This design was run with a modified .lib file in place of the original IHP SG13G2 PDK's. Gate delays, capacitances and power were changed (see the excerpt below), so these are not the results of the original IHP SG13G2. The PDK's .lef, .gds and wire RC files are unchanged.

<file path="src/rtl/clk_div_pkg.sv">
// rtl/clk_div_pkg.sv - shared constants and helpers for the clock divider bank
//
// Contents:
//   MIN_DIV_EVEN / MIN_DIV_ODD : smallest legal divide ratios
//   cnt_width(n)               : counter width for a modulo-n count, never below 1
//   max_int(a, b)              : larger of two integers (lock threshold)
package clk_div_pkg;

  localparam int MIN_DIV_EVEN = 2;
  localparam int MIN_DIV_ODD  = 3;

  function automatic int cnt_width(input int n);
    int w;
    w = $clog2(n);
    return (w < 1) ? 1 : w;
  endfunction

  function automatic int max_int(input int a, input int b);
    return (a > b) ? a : b;
  endfunction

endpackage

</file>
<file path="src/rtl/clk_div_mod_counter.sv">
// rtl/clk_div_mod_counter.sv - modulo-MOD up counter with wrap flag
//
// Ports:
//   clk_i   in   reference clock (posedge)
//   rst_i   in   asynchronous active-high reset, clears the count
//   cnt_o   out  current count, 0..MOD-1
//   wrap_o  out  high while the count sits at MOD-1 (next posedge returns to 0)
module clk_div_mod_counter
  import clk_div_pkg::*;
#(
  parameter  int MOD = 2,
  localparam int W   = cnt_width(MOD)
) (
  input  logic         clk_i,
  input  logic         rst_i,
  output logic [W-1:0] cnt_o,
  output logic         wrap_o
);

  localparam logic [W-1:0] LAST = W'(MOD - 1);

  logic [W-1:0] cnt_q;
  logic [W-1:0] cnt_d;

  // With MOD == 1 the count is pinned at 0 and wrap_o is permanently high.
  assign wrap_o = (cnt_q == LAST);

  always_comb begin
    cnt_d = cnt_q + W'(1);
    if (wrap_o) begin
      cnt_d = '0;
    end
  end

  always_ff @(posedge clk_i or posedge rst_i) begin
    if (rst_i) begin
      cnt_q <= '0;
    end else begin
      cnt_q <= cnt_d;
    end
  end

  assign cnt_o = cnt_q;

endmodule

</file>
<file path="src/rtl/clock_divider_bank.sv">
// rtl/clock_divider_bank.sv - fixed /2, even /DIVISOR_EVEN and odd /DIVISOR_ODD clock dividers
//
// Optional feature macro: CLKDIV_LOCK_EN (adds the `locked` output and its lock counter)
//
// Ports:
//   clk                  in   reference clock; posedge everywhere, negedge for the odd half-cycle flop
//   rst                  in   asynchronous active-high reset, clears every flop
//   clk_out_divide_by_2  out  clk/2, 50% duty
//   clk_out_even         out  clk/DIVISOR_EVEN, 50% duty
//   clk_out_odd          out  clk/DIVISOR_ODD, 50% duty (OR of posedge and negedge flops)
//   locked               out  CLKDIV_LOCK_EN only: sticky 1 from posedge max(DIVISOR_EVEN, DIVISOR_ODD)
module clock_divider_bank
  import clk_div_pkg::*;
#(
  parameter int DIVISOR_EVEN = 6,
  parameter int DIVISOR_ODD  = 5
) (
  input  logic clk,
  input  logic rst,
  output logic clk_out_divide_by_2,
  output logic clk_out_even,
`ifdef CLKDIV_LOCK_EN
  output logic clk_out_odd,
  output logic locked
`else
  output logic clk_out_odd
`endif
);

  localparam int EVEN_HALF = DIVISOR_EVEN / 2;
  localparam int EVEN_W    = cnt_width(EVEN_HALF);
  localparam int ODD_W     = cnt_width(DIVISOR_ODD);

  // The posedge flop of the odd path is high for counts below this value;
  // the negedge copy stretches the high phase by the extra half cycle.
  localparam logic [ODD_W-1:0] ODD_HI = ODD_W'((DIVISOR_ODD - 1) / 2);

  // Parameter legality.
  if (DIVISOR_EVEN < MIN_DIV_EVEN || (DIVISOR_EVEN % 2) != 0) begin : g_bad_even
    $error("clock_divider_bank: DIVISOR_EVEN must be even and >= 2");
  end
  if (DIVISOR_ODD < MIN_DIV_ODD || (DIVISOR_ODD % 2) != 1) begin : g_bad_odd
    $error("clock_divider_bank: DIVISOR_ODD must be odd and >= 3");
  end

  // /2 path: bare toggle flop.
  logic div2_q;
  logic div2_d;

  assign div2_d = ~div2_q;

  always_ff @(posedge clk or posedge rst) begin
    if (rst) begin
      div2_q <= 1'b0;
    end else begin
      div2_q <= div2_d;
    end
  end

  // Even path: toggle once every EVEN_HALF posedges.
  logic [EVEN_W-1:0] even_cnt;
  logic              even_wrap;
  logic              even_q;
  logic              even_d;

  clk_div_mod_counter #(
    .MOD (EVEN_HALF)
  ) u_even_cnt (
    .clk_i  (clk),
    .rst_i  (rst),
    .cnt_o  (even_cnt),
    .wrap_o (even_wrap)
  );

  assign even_d = even_q ^ even_wrap;

  always_ff @(posedge clk or posedge rst) begin
    if (rst) begin
      even_q <= 1'b0;
    end else begin
      even_q <= even_d;
    end
  end

  // Odd path: modulo-DIVISOR_ODD count drives a posedge flop; a negedge
  // copy delays its falling edge by half a clock so the OR is 50% duty.
  logic [ODD_W-1:0] odd_cnt;
  logic             odd_wrap;
  logic             odd_pos_q;
  logic             odd_pos_d;
  logic             odd_neg_q;

  clk_div_mod_counter #(
    .MOD (DIVISOR_ODD)
  ) u_odd_cnt (
    .clk_i  (clk),
    .rst_i  (rst),
    .cnt_o  (odd_cnt),
    .wrap_o (odd_wrap)
  );

  assign odd_pos_d = (odd_cnt < ODD_HI);

  always_ff @(posedge clk or posedge rst) begin
    if (rst) begin
      odd_pos_q <= 1'b0;
    end else begin
      odd_pos_q <= odd_pos_d;
    end
  end

  always_ff @(negedge clk or posedge rst) begin
    if (rst) begin
      odd_neg_q <= 1'b0;
    end else begin
      odd_neg_q <= odd_pos_q;
    end
  end

  // Only the wrap of the even counter and the count of the odd counter matter.
  logic unused_cnt_bits;
  assign unused_cnt_bits = ^{even_cnt, odd_wrap};

  assign clk_out_divide_by_2 = div2_q;
  assign clk_out_even        = even_q;
  assign clk_out_odd         = odd_pos_q | odd_neg_q;

`ifdef CLKDIV_LOCK_EN
  // Saturating posedge counter: reaches LOCK_N-1 after LOCK_N-1 edges, so
  // locked rises on posedge LOCK_N and stays up until the next reset.
  localparam int                LOCK_N    = max_int(DIVISOR_EVEN, DIVISOR_ODD);
  localparam int                LOCK_W    = cnt_width(LOCK_N);
  localparam logic [LOCK_W-1:0] LOCK_LAST = LOCK_W'(LOCK_N - 1);

  logic [LOCK_W-1:0] lock_cnt_q;
  logic [LOCK_W-1:0] lock_cnt_d;
  logic              locked_q;
  logic              locked_d;

  always_comb begin
    lock_cnt_d = lock_cnt_q;
    locked_d   = locked_q;
    if (lock_cnt_q == LOCK_LAST) begin
      locked_d = 1'b1;
    end else begin
      lock_cnt_d = lock_cnt_q + LOCK_W'(1);
    end
  end

  always_ff @(posedge clk or posedge rst) begin
    if (rst) begin
      lock_cnt_q <= '0;
      locked_q   <= 1'b0;
    end else begin
      lock_cnt_q <= lock_cnt_d;
      locked_q   <= locked_d;
    end
  end

  assign locked = locked_q;
`endif

endmodule

</file>
<file path="config.mk">
export PLATFORM = ihp-sg13g2
export DESIGN_NAME = clock_divider_bank
export DESIGN_NICKNAME = d
export VERILOG_FILES = /design/src/rtl/clk_div_pkg.sv /design/src/rtl/clk_div_mod_counter.sv /design/src/rtl/clock_divider_bank.sv
export SDC_FILE = /design/constraint.sdc
export NUM_CORES = 1
export LEC_CHECK = 0
export BUFFER_PORTS_ARGS = -buffer_cell sg13g2_buf_2
export CORE_AREA = 25 25 88 91
export CTS_CLUSTER_DIAMETER = 120
export CTS_CLUSTER_SIZE = 6
export DETAILED_ROUTE_END_ITERATION = 12
export DIE_AREA = 0 0 113 116
export GPL_ROUTABILITY_DRIVEN = 0
export LIB_FILES = /design/modified/sg13g2_stdcell_typ_1p20V_25C.lib
export SETUP_SLACK_MARGIN = 0.5
export SYNTH_ARGS = -nofsm -noshare
export SYNTH_HDL_FRONTEND = slang
export SYNTH_SLANG_ARGS = --single-unit
</file>
<file path="constraint.sdc">
create_clock -name clk -period 1.5 [get_ports clk]
set_clock_uncertainty 0.2 [all_clocks]
set_input_delay 0.3 -clock clk [delete_from_list [all_inputs] [get_ports clk]]
set_output_delay 0.3 -clock clk [all_outputs]
set_load 0.03 [all_outputs]
</file>
<file path="ihp-sg13g2_excerpts/config.mk">
# Some lines of ihp-sg13g2/config.mk
# A value set with ?= is a default, which the design's own settings replace.
export DONT_USE_CELLS += \
sg13g2_lgcp_1 \
sg13g2_sighold \
sg13g2_slgcp_1 \
sg13g2_dfrbp_2
export MIN_ROUTING_LAYER    ?= Metal2
export MAX_ROUTING_LAYER    ?= Metal5
</file>
<file path="ihp-sg13g2_excerpts/tech.lef">
# Some lines of ihp-sg13g2/lef/sg13g2_tech.lef
LAYER Metal2
  TYPE ROUTING ;
  DIRECTION VERTICAL ;
  PITCH 0.48 ;
  WIDTH 0.20 ;
END Metal2
LAYER Metal3
  TYPE ROUTING ;
  DIRECTION HORIZONTAL ;
  PITCH 0.42 ;
  WIDTH 0.20 ;
END Metal3
LAYER Metal4
  TYPE ROUTING ;
  DIRECTION VERTICAL ;
  PITCH 0.48 ;
  WIDTH 0.20 ;
END Metal4
LAYER Metal5
  TYPE ROUTING ;
  DIRECTION HORIZONTAL ;
  PITCH 0.42 ;
  WIDTH 0.20 ;
END Metal5
# Some lines of ihp-sg13g2/lef/sg13g2_stdcell.lef
SITE CoreSite
  CLASS CORE ;
  SIZE 0.48 BY 3.78 ;
END CoreSite
</file>
<file path="ihp-sg13g2_excerpts/setRC.tcl">
# Some lines of ihp-sg13g2/setRC.tcl
# Resistance in kohm and capacitance in pF, per um of wire. Final timing uses extracted values instead.
set_layer_rc -layer Metal2 -resistance 2.53519E-03 -capacitance 1.69121E-04
set_layer_rc -layer Metal3 -resistance 1.54329E-03 -capacitance 1.82832E-04
set_layer_rc -layer Metal4 -resistance 6.31424E-04 -capacitance 1.66454E-04
set_layer_rc -layer Metal5 -resistance 6.84051E-04 -capacitance 8.57431E-05
set_wire_rc -signal -resistance 2.07259E-03 -capacitance 1.73072E-04
set_wire_rc -clock -resistance 2.48603E-03 -capacitance 1.44812E-04
</file>
<file path="ihp-sg13g2_excerpts/modified/cells.lib">
/* modified .lib (not the original values) */
/* Excerpt of the modified library that the flow read. It holds, for a selection of cell families,
   the type with the most instances after synthesis. The tables are samples, cut to their first
   index points. Everything else is left out. */
/* /design/modified/sg13g2_stdcell_typ_1p20V_25C.lib (modified) */
library (sg13g2_stdcell_typ_1p20V_25C) {
  delay_model : table_lookup;
  capacitive_load_unit (1,pf);
  leakage_power_unit : "1pW";
  time_unit : "1ns";
  voltage_unit : "1V";
  input_threshold_pct_fall : 50;
  input_threshold_pct_rise : 50;
  nom_voltage : 1.2;
  output_threshold_pct_fall : 50;
  output_threshold_pct_rise : 50;
  slew_lower_threshold_pct_fall : 20;
  slew_lower_threshold_pct_rise : 20;
  slew_upper_threshold_pct_fall : 80;
  slew_upper_threshold_pct_rise : 80;
  power_lut_template (POWER_7x7ds1) {
    variable_1 : input_transition_time;
    variable_2 : total_output_net_capacitance;
  }
  lu_table_template (TIMING_DELAY_7x7ds1) {
    variable_1 : input_net_transition;
    variable_2 : total_output_net_capacitance;
  }
  power_lut_template (passive_POWER_7x1ds1) {
    variable_1 : input_transition_time;
  }
  cell (sg13g2_a21oi_1) {
    area : 9.072;
    cell_leakage_power : 91.5816;
    pin (Y) {
      direction : "output";
      function : "!((A1*A2)+B1)";
      max_capacitance : 0.3;
      timing () {
        related_pin : "A1";
        timing_sense : negative_unate;
        timing_type : combinational;
        cell_rise (TIMING_DELAY_7x7ds1) {
          index_1 ("0.0186, 0.0966, 0.174");
          index_2 ("0.001, 0.0234, 0.039");
          values ( \
            "0.087253, 0.332388, 0.499849", \
            "0.135125, 0.392761, 0.561011", \
            "0.16133, 0.443521, 0.613912" \
          );
        }
      }
      internal_power () {
        related_pin : "B1";
        rise_power (POWER_7x7ds1) {
          index_1 ("0.0186, 0.0966");
          index_2 ("0.001, 0.0234");
          values ( \
            "0.00205045, 0.00245955", \
            "0.0019961, 0.00223201" \
          );
        }
      }
    }
    pin (A1) {
      direction : "input";
      capacitance : 0.0030742;
    }
    pin (A2) {
      direction : "input";
      capacitance : 0.00311048;
    }
    pin (B1) {
      direction : "input";
      capacitance : 0.00293586;
    }
  }
  cell (sg13g2_dfrbpq_1) {
    area : 48.9888;
    cell_leakage_power : 331.835;
    pin (Q) {
      direction : "output";
      function : "IQ";
      max_capacitance : 0.3;
      timing () {
        related_pin : "CLK";
        timing_sense : non_unate;
        timing_type : rising_edge;
        cell_rise (TIMING_DELAY_7x7ds1) {
          index_1 ("0.0186, 0.0966, 0.174");
          index_2 ("0.001, 0.0234, 0.039");
          values ( \
            "0.304808, 0.432034, 0.5165", \
            "0.378072, 0.506419, 0.591111", \
            "0.428126, 0.556237, 0.640908" \
          );
        }
      }
    }
    pin (CLK) {
      direction : "input";
      capacitance : 0.00404373;
      internal_power () {
        rise_power (passive_POWER_7x1ds1) {
          index_1 ("0.0186, 0.0966");
          values ( \
            "0.0127038, 0.0122596" \
          );
        }
      }
    }
    pin (D) {
      direction : "input";
      capacitance : 0.00207265;
    }
    pin (RESET_B) {
      direction : "input";
      capacitance : 0.00742652;
    }
    ff (IQ,IQN) {
      clear : "RESET_B'";
      clocked_on : "CLK";
      next_state : "D";
    }
  }
  cell (sg13g2_inv_1) {
    area : 5.4432;
    cell_leakage_power : 29.6115;
    pin (Y) {
      direction : "output";
      function : "!(A)";
      max_capacitance : 0.3;
      timing () {
        related_pin : "A";
        timing_sense : negative_unate;
        timing_type : combinational;
        cell_rise (TIMING_DELAY_7x7ds1) {
          index_1 ("0.0186, 0.0966");
          index_2 ("0.001, 0.0234, 0.039");
          values ( \
            "0.0220042, 0.0908397, 0.137107", \
            "0.0426217, 0.136296, 0.184406" \
          );
        }
      }
    }
    pin (A) {
      direction : "input";
      capacitance : 0.00278143;
    }
  }
  cell (sg13g2_nand2b_1) {
    area : 9.072;
    cell_leakage_power : 63.0228;
    pin (Y) {
      direction : "output";
      function : "!(!A_N*B)";
      max_capacitance : 0.3;
      timing () {
        related_pin : "A_N";
        timing_sense : positive_unate;
        timing_type : combinational;
        cell_rise (TIMING_DELAY_7x7ds1) {
          index_1 ("0.0186, 0.0966, 0.174");
          index_2 ("0.001, 0.0234");
          values ( \
            "0.103138, 0.232775", \
            "0.169173, 0.29994", \
            "0.21082, 0.342784" \
          );
        }
      }
    }
    pin (A_N) {
      direction : "input";
      capacitance : 0.00221976;
    }
    pin (B) {
      direction : "input";
      capacitance : 0.00299512;
    }
  }
  cell (sg13g2_nor2_1) {
    area : 7.2576;
    cell_leakage_power : 39.8033;
    pin (Y) {
      direction : "output";
      function : "!(A+B)";
      max_capacitance : 0.3;
      timing () {
        related_pin : "A";
        timing_sense : negative_unate;
        timing_type : combinational;
        cell_rise (TIMING_DELAY_7x7ds1) {
          index_1 ("0.0186, 0.0966, 0.174");
          index_2 ("0.001, 0.0234, 0.039");
          values ( \
            "0.0713114, 0.293959, 0.446583", \
            "0.111538, 0.346868, 0.500006", \
            "0.133396, 0.393033, 0.548124" \
          );
        }
      }
    }
    pin (A) {
      direction : "input";
      capacitance : 0.00425695;
    }
    pin (B) {
      direction : "input";
      capacitance : 0.00408668;
    }
  }
  cell (sg13g2_or2_1) {
    area : 9.072;
    cell_leakage_power : 98.8097;
    pin (X) {
      direction : "output";
      function : "(A+B)";
      max_capacitance : 0.3;
      timing () {
        related_pin : "A";
        timing_sense : positive_unate;
        timing_type : combinational;
        cell_rise (TIMING_DELAY_7x7ds1) {
          index_1 ("0.0186, 0.0966");
          index_2 ("0.001, 0.0234, 0.039");
          values ( \
            "0.0749677, 0.162714, 0.220479", \
            "0.124395, 0.212837, 0.270674" \
          );
        }
      }
    }
    pin (A) {
      direction : "input";
      capacitance : 0.00303656;
    }
    pin (B) {
      direction : "input";
      capacitance : 0.00282546;
    }
  }
  cell (sg13g2_xnor2_1) {
    area : 14.5152;
    cell_leakage_power : 112.965;
    pin (Y) {
      direction : "output";
      function : "!(A^B)";
      max_capacitance : 0.3;
      timing () {
        related_pin : "A";
        timing_sense : non_unate;
        timing_type : combinational;
        cell_rise (TIMING_DELAY_7x7ds1) {
          index_1 ("0.0186, 0.0966, 0.174");
          index_2 ("0.001, 0.0234");
          values ( \
            "0.0783304, 0.268438", \
            "0.11799, 0.31476", \
            "0.142628, 0.354768" \
          );
        }
      }
      internal_power () {
        related_pin : "B";
        rise_power (POWER_7x7ds1) {
          index_1 ("0.0186, 0.0966, 0.174");
          index_2 ("0.001, 0.0234, 0.039");
          values ( \
            "0.0070001, 0.00697101, 0.00681219", \
            "0.00670337, 0.00684211, 0.00680839", \
            "0.00670828, 0.00685437, 0.00680598" \
          );
        }
      }
    }
    pin (A) {
      direction : "input";
      capacitance : 0.00550935;
    }
    pin (B) {
      direction : "input";
      capacitance : 0.00498654;
    }
  }
}
</file>
# results with the modified .lib
======== Word-level counts from Yosys, hierarchy flattened ========
Cells that the tools add are included.
storage, ports and cells
  register bits ........................... 9
  input bits .............................. 2
  output and inout bits ................... 3
cells by class
  add/sub/neg operators ................... 2
  magnitude comparators ................... 1
  eq/ne operators ......................... 2
  multiplexer cells ....................... 2
  bitwise gates (word level) .............. 3
operator list
  kind                                                 number
  adder 3 x 1 -> 3 bit (second input constant)         1
  equality test 3 bit (second input constant)          1
  < comparator 3 x 2 -> 1 bit (second input constant)  1
  two-way mux 3 bit                                    1
  adder 2 x 1 -> 2 bit (second input constant)         1
  equality test 2 bit (second input constant)          1
  two-way mux 2 bit                                    1
  NOT 1 bit                                            1
  OR 1 bit                                             1
  bitwise XOR 1 bit                                    1

======== Depth between registers and ports, before layout ========
  depth after elaboration ................. 2
  mapped depth ............................ 2

======== Modules after synthesis ========
From an unflattened synthesis, not the netlist that was laid out.
second synthesis, totals
  cell total of the unflattened synthesis .. 28
  area total of the unflattened synthesis .. 604.2 um^2
by module, submodules not included
  module                             instances  cells an instance  area an instance (um^2)  sequential area each (um^2)
  clock_divider_bank                 1          10                 243.1                    196.0
  clk_div_mod_counter at u_odd_cnt   1          12                 232.2                    147.0
  clk_div_mod_counter at u_even_cnt  1          6                  128.8                    98.0

======== Use of the excerpt's cells after synthesis ========
cells by type
  cell type        number  area (um^2)
  dfrbpq_1         9       440.9
  inv_1            4       21.8
  a21oi_1          3       27.2
  xnor2_1          2       29.0
  nor2_1           2       14.5
  nand2b_1         1       9.1
  or2_1            1       9.1
  other types (2)  2       23.6
  all cells        24      575.2

# results with the modified .lib
==> results <==
- The run finished, with violations left.
- The checks that failed: negative setup slack.
- Summing every instance area after synthesis gives ~580 sq um.
- STA classifies the critical path endpoint as an output port.
- The share of total power in combinational logic is 0.043.
- The buffers plus inverters on the worst setup path is 1.
- The CTS tree is done.
- The analysis attributes to cell leakage a power of 101 nW.
- The max-cap check violation count is 0.
- The power density over cell area is 618 nW/um^2.
- The register bit count reported by yosys is 9.
- For this run, design rule violations remaining after detail routing come to 0.
- The clock passes through at most 2 buffers.
- The quantity of hold-fixing buffers added after cts is 0.
- The die covers roughly 13000 sq um.
- The kind of launch point of the worst setup path is a register.
- The chip width is about 110 microns.
- In this run the clock root is driven by a buf_2.
- The HPWL after detailed placement is between 500 and 600 microns.
- The final wirelength is a little under 800 microns.
- The standard cell core area is around 4000 sq um.
- For the pin with the worst max-slew slack, the measured transition is around 0.16 ns.
- The area fraction in compound gates after synthesis is 0.0473.
- For this block, the via count after detailed routing is 197.
- The number of buffers added on ports is 4.
- Of the synthesized area, sequential elements account for 0.767.
- The clock slew seen by the registers of the worst setup and hold paths is 0.11 ns.
- The detailed-router iteration count before antenna repair is 3.
- The class of the tightest hold or removal check is reg2reg.
- For this run, the total global-route usage over all layers was measured as 0.0106.
- After detailed routing, the number of vias per cell comes to between 5 and 6.
- Across the VDD grid, the largest voltage drop is 829 uV.
- Traced cell by cell, the critical path runs through or2_2 > buf_8.
- Measured against its own limit, the worst slew margin works out to 0.935.
- The largest individual stage delay along the critical path comes from the cell dfrbpq_1.
- For the worst-skew pair, the clock arrives at the later sink with an insertion delay of about 0.3 ns.
- Compared with the post-synthesis result, the final layout area differs by 46.7%.
- The accumulated negative setup slack is -0.879 ns.
- Grouping stages by cell kind, the critical path spends the most delay in flip-flops.
- After technology mapping, the gate count stands at 24.
- The number of antenna violations at the first check in global routing is 0.
- The clock buffer count from CTS is 3.
- The share of total power dissipated in the clock network is 0.264.
- The first global-routing pass estimated between 1000 and 1500 microns of wire.
- The number of well taps is 0.
- For this design the total switching power over the nets is a little under 0.08 mW.
- Setup repair after global routing could not meet its margin everywhere.
- The switching part of the total power is 0.148.
- The setup slack after layout is -0.799 ns.
- The xor and xnor fraction of the mapped netlist area is 0.0757.
- In this run the mean area of a mapped cell was between 20 and 25 sq um.
- In this run the remaining antenna-violating nets after routing total 0.
- The longest individual stage delay on the worst path is roughly 0.34 ns.
- Hold timing on the final database bottoms out at a slack of ~0.30 ns.
- The area share of and/or/nand/nor cells after synthesis is 0.0726.
- Setup violations remaining at the end of the flow were counted as 2.
- For this run, the post-layout net count is 42.
- Data arrives at the worst endpoint at 1.80 ns.
- The tree built by TritonCTS fans out to 9 sinks.
- The number of warning messages in the yosys log is 1.
- Of the total power, registers draw 0.693.
- The number of unique standard cell types used by synthesis is 9.
- Along the worst path, the maximum fanout reaches 1.
- The fraction of final layout cells sized beyond drive strength 1 is 0.615.
- By area, the combinational part of the netlist is dominated by XOR/XNOR gates.
- The max-fanout violation count was 0.
- The repair_antennas step left the layout with diodes totalling 0.
- The fraction of synthesized area in multiplexers is 0.
- Entering global routing, the biggest net connects 6 pins.
- The number of max-slew violations in the final report is 0.
- After floorplanning, the core was divided into 17 placement rows.
- The die span in y is approximately 120 microns.
- The number of endpoints with negative hold slack in the final report is 0.
- The critical path is of the reg2out type.
- The detailed-route wire length per cell is around 20 microns.
- The violation count after the first detailed-route iteration is 14.
- Counting every net in the synthesized netlist gives 26.
- For this configuration, the core starts out at a cell density of 0.143.
- Internal power comes to roughly 0.44 mW.
- The number of primary I/O pins is 5.
- The total global routing overflow is 0.
- STA puts the critical path data required time at 1.00 ns.
- The number of global-route vias before repair is ~240.
- In this run the number of H-tree levels came out at 1.
[layout by cell type, fill, tap and decap left out, drive strengths merged]
cell / netlist / final
dfrbpq: 9 / 9
or2: 1 / 1
a21oi: 3 / 3
xor2: 1 / 1
inv: 4 / 5
nor2b: 1 / 1
buf: 0 / 14
nand2b: 1 / 1
xnor2: 2 / 2
nor2: 2 / 2
[power groups by stage]
stage	clock, mW	sequential [mW]	combinational, mW
6_report	0.137	0.362	0.0224
5_1_grt	0.155	0.361	0.0233
4_1_cts	0.141	0.361	0.0225
3_5_place_dp	0.00615	0.369	0.0148
3_3_place_gp	0.00615	0.369	0.0148
2_1_floorplan	0.00615	0.369	0.00345
[routing by layer]
layer	routed length (microns)	track usage
Metal2	338	0.0218
Metal5	0	0
Metal3	442	0.0207
Metal4	0	0
[cell families after synthesis]
family	count (synthesis)
AOI/OAI and AO/OA	3
xor gates and xnor gates	3
DFF	9
buffers and inverters	4
and+or+nand+nor	5
[Yosys cell counts]
master    instances  share of area
nor2b_1           1          0.016
nand2b_1          1          0.016
xor2_1            1          0.025
inv_1             4          0.038
or2_1             1          0.016
nor2_1            2          0.025
a21oi_1           3          0.047
dfrbpq_1          9           0.77
xnor2_1           2          0.050
[flip-flops by register name, indices dropped and copies added (netlist names)]
signal	flops
odd_pos_q	1
u_even_cnt.cnt_o	2
odd_neg_q	1
u_odd_cnt.cnt_o	3
clk_out_even	1
clk_out_divide_by_2	1
[layout make-up]
class                   instances  area, sq um
fillers                       283         3170
flip-flops and latches          9          452
repair buffers                 11          187
multi-input cells              11          134
inverters                       3         30.8
clock buffers                   3         27.2
clock inverters                 2         12.7
[path summary, 6_finish.rpt]
check                      depth (start not counted)                     startpoint                            end  slack, ns
max                                                2            odd_neg_q$_DFF_NP0_                    clk_out_odd      -0.80
min reg2reg                                        1  clk_out_divide_by_2$_DFF_PP0_  clk_out_divide_by_2$_DFF_PP0_       0.30
min                                                1  clk_out_divide_by_2$_DFF_PP0_  clk_out_divide_by_2$_DFF_PP0_       0.30
min in group asynchronous                          4                            rst   u_odd_cnt.cnt_o[1]$_DFF_PP0_       0.51
max reg2reg                                        0            odd_pos_q$_DFF_PP0_            odd_neg_q$_DFF_NP0_      -0.08
max in group asynchronous                          2                            rst            odd_neg_q$_DFF_NP0_       0.26
[stage by stage]
stage                     cell area [sq um]  setup WS [ns]  std cells   util  power [mW]
after global routing                    844         -0.865         39  0.210       0.540
after global placement                  691         -0.415         32  0.172       0.390
after detailed placement                691         -0.421         32  0.172       0.390
final                                   844         -0.799         39  0.210       0.521
after CTS                               824         -0.804         39  0.205       0.525
after floorplan                         593         -0.271         24      -       0.378
[repair_timing]
action	4_1_cts	5_1_grt
endpoints found under the setup margin	17	12
cloned	0	0
resized for setup	10	4
pin swaps	5	1
setup buffers	3	0
No activity file was read; power rests on OpenSTA's default activity.
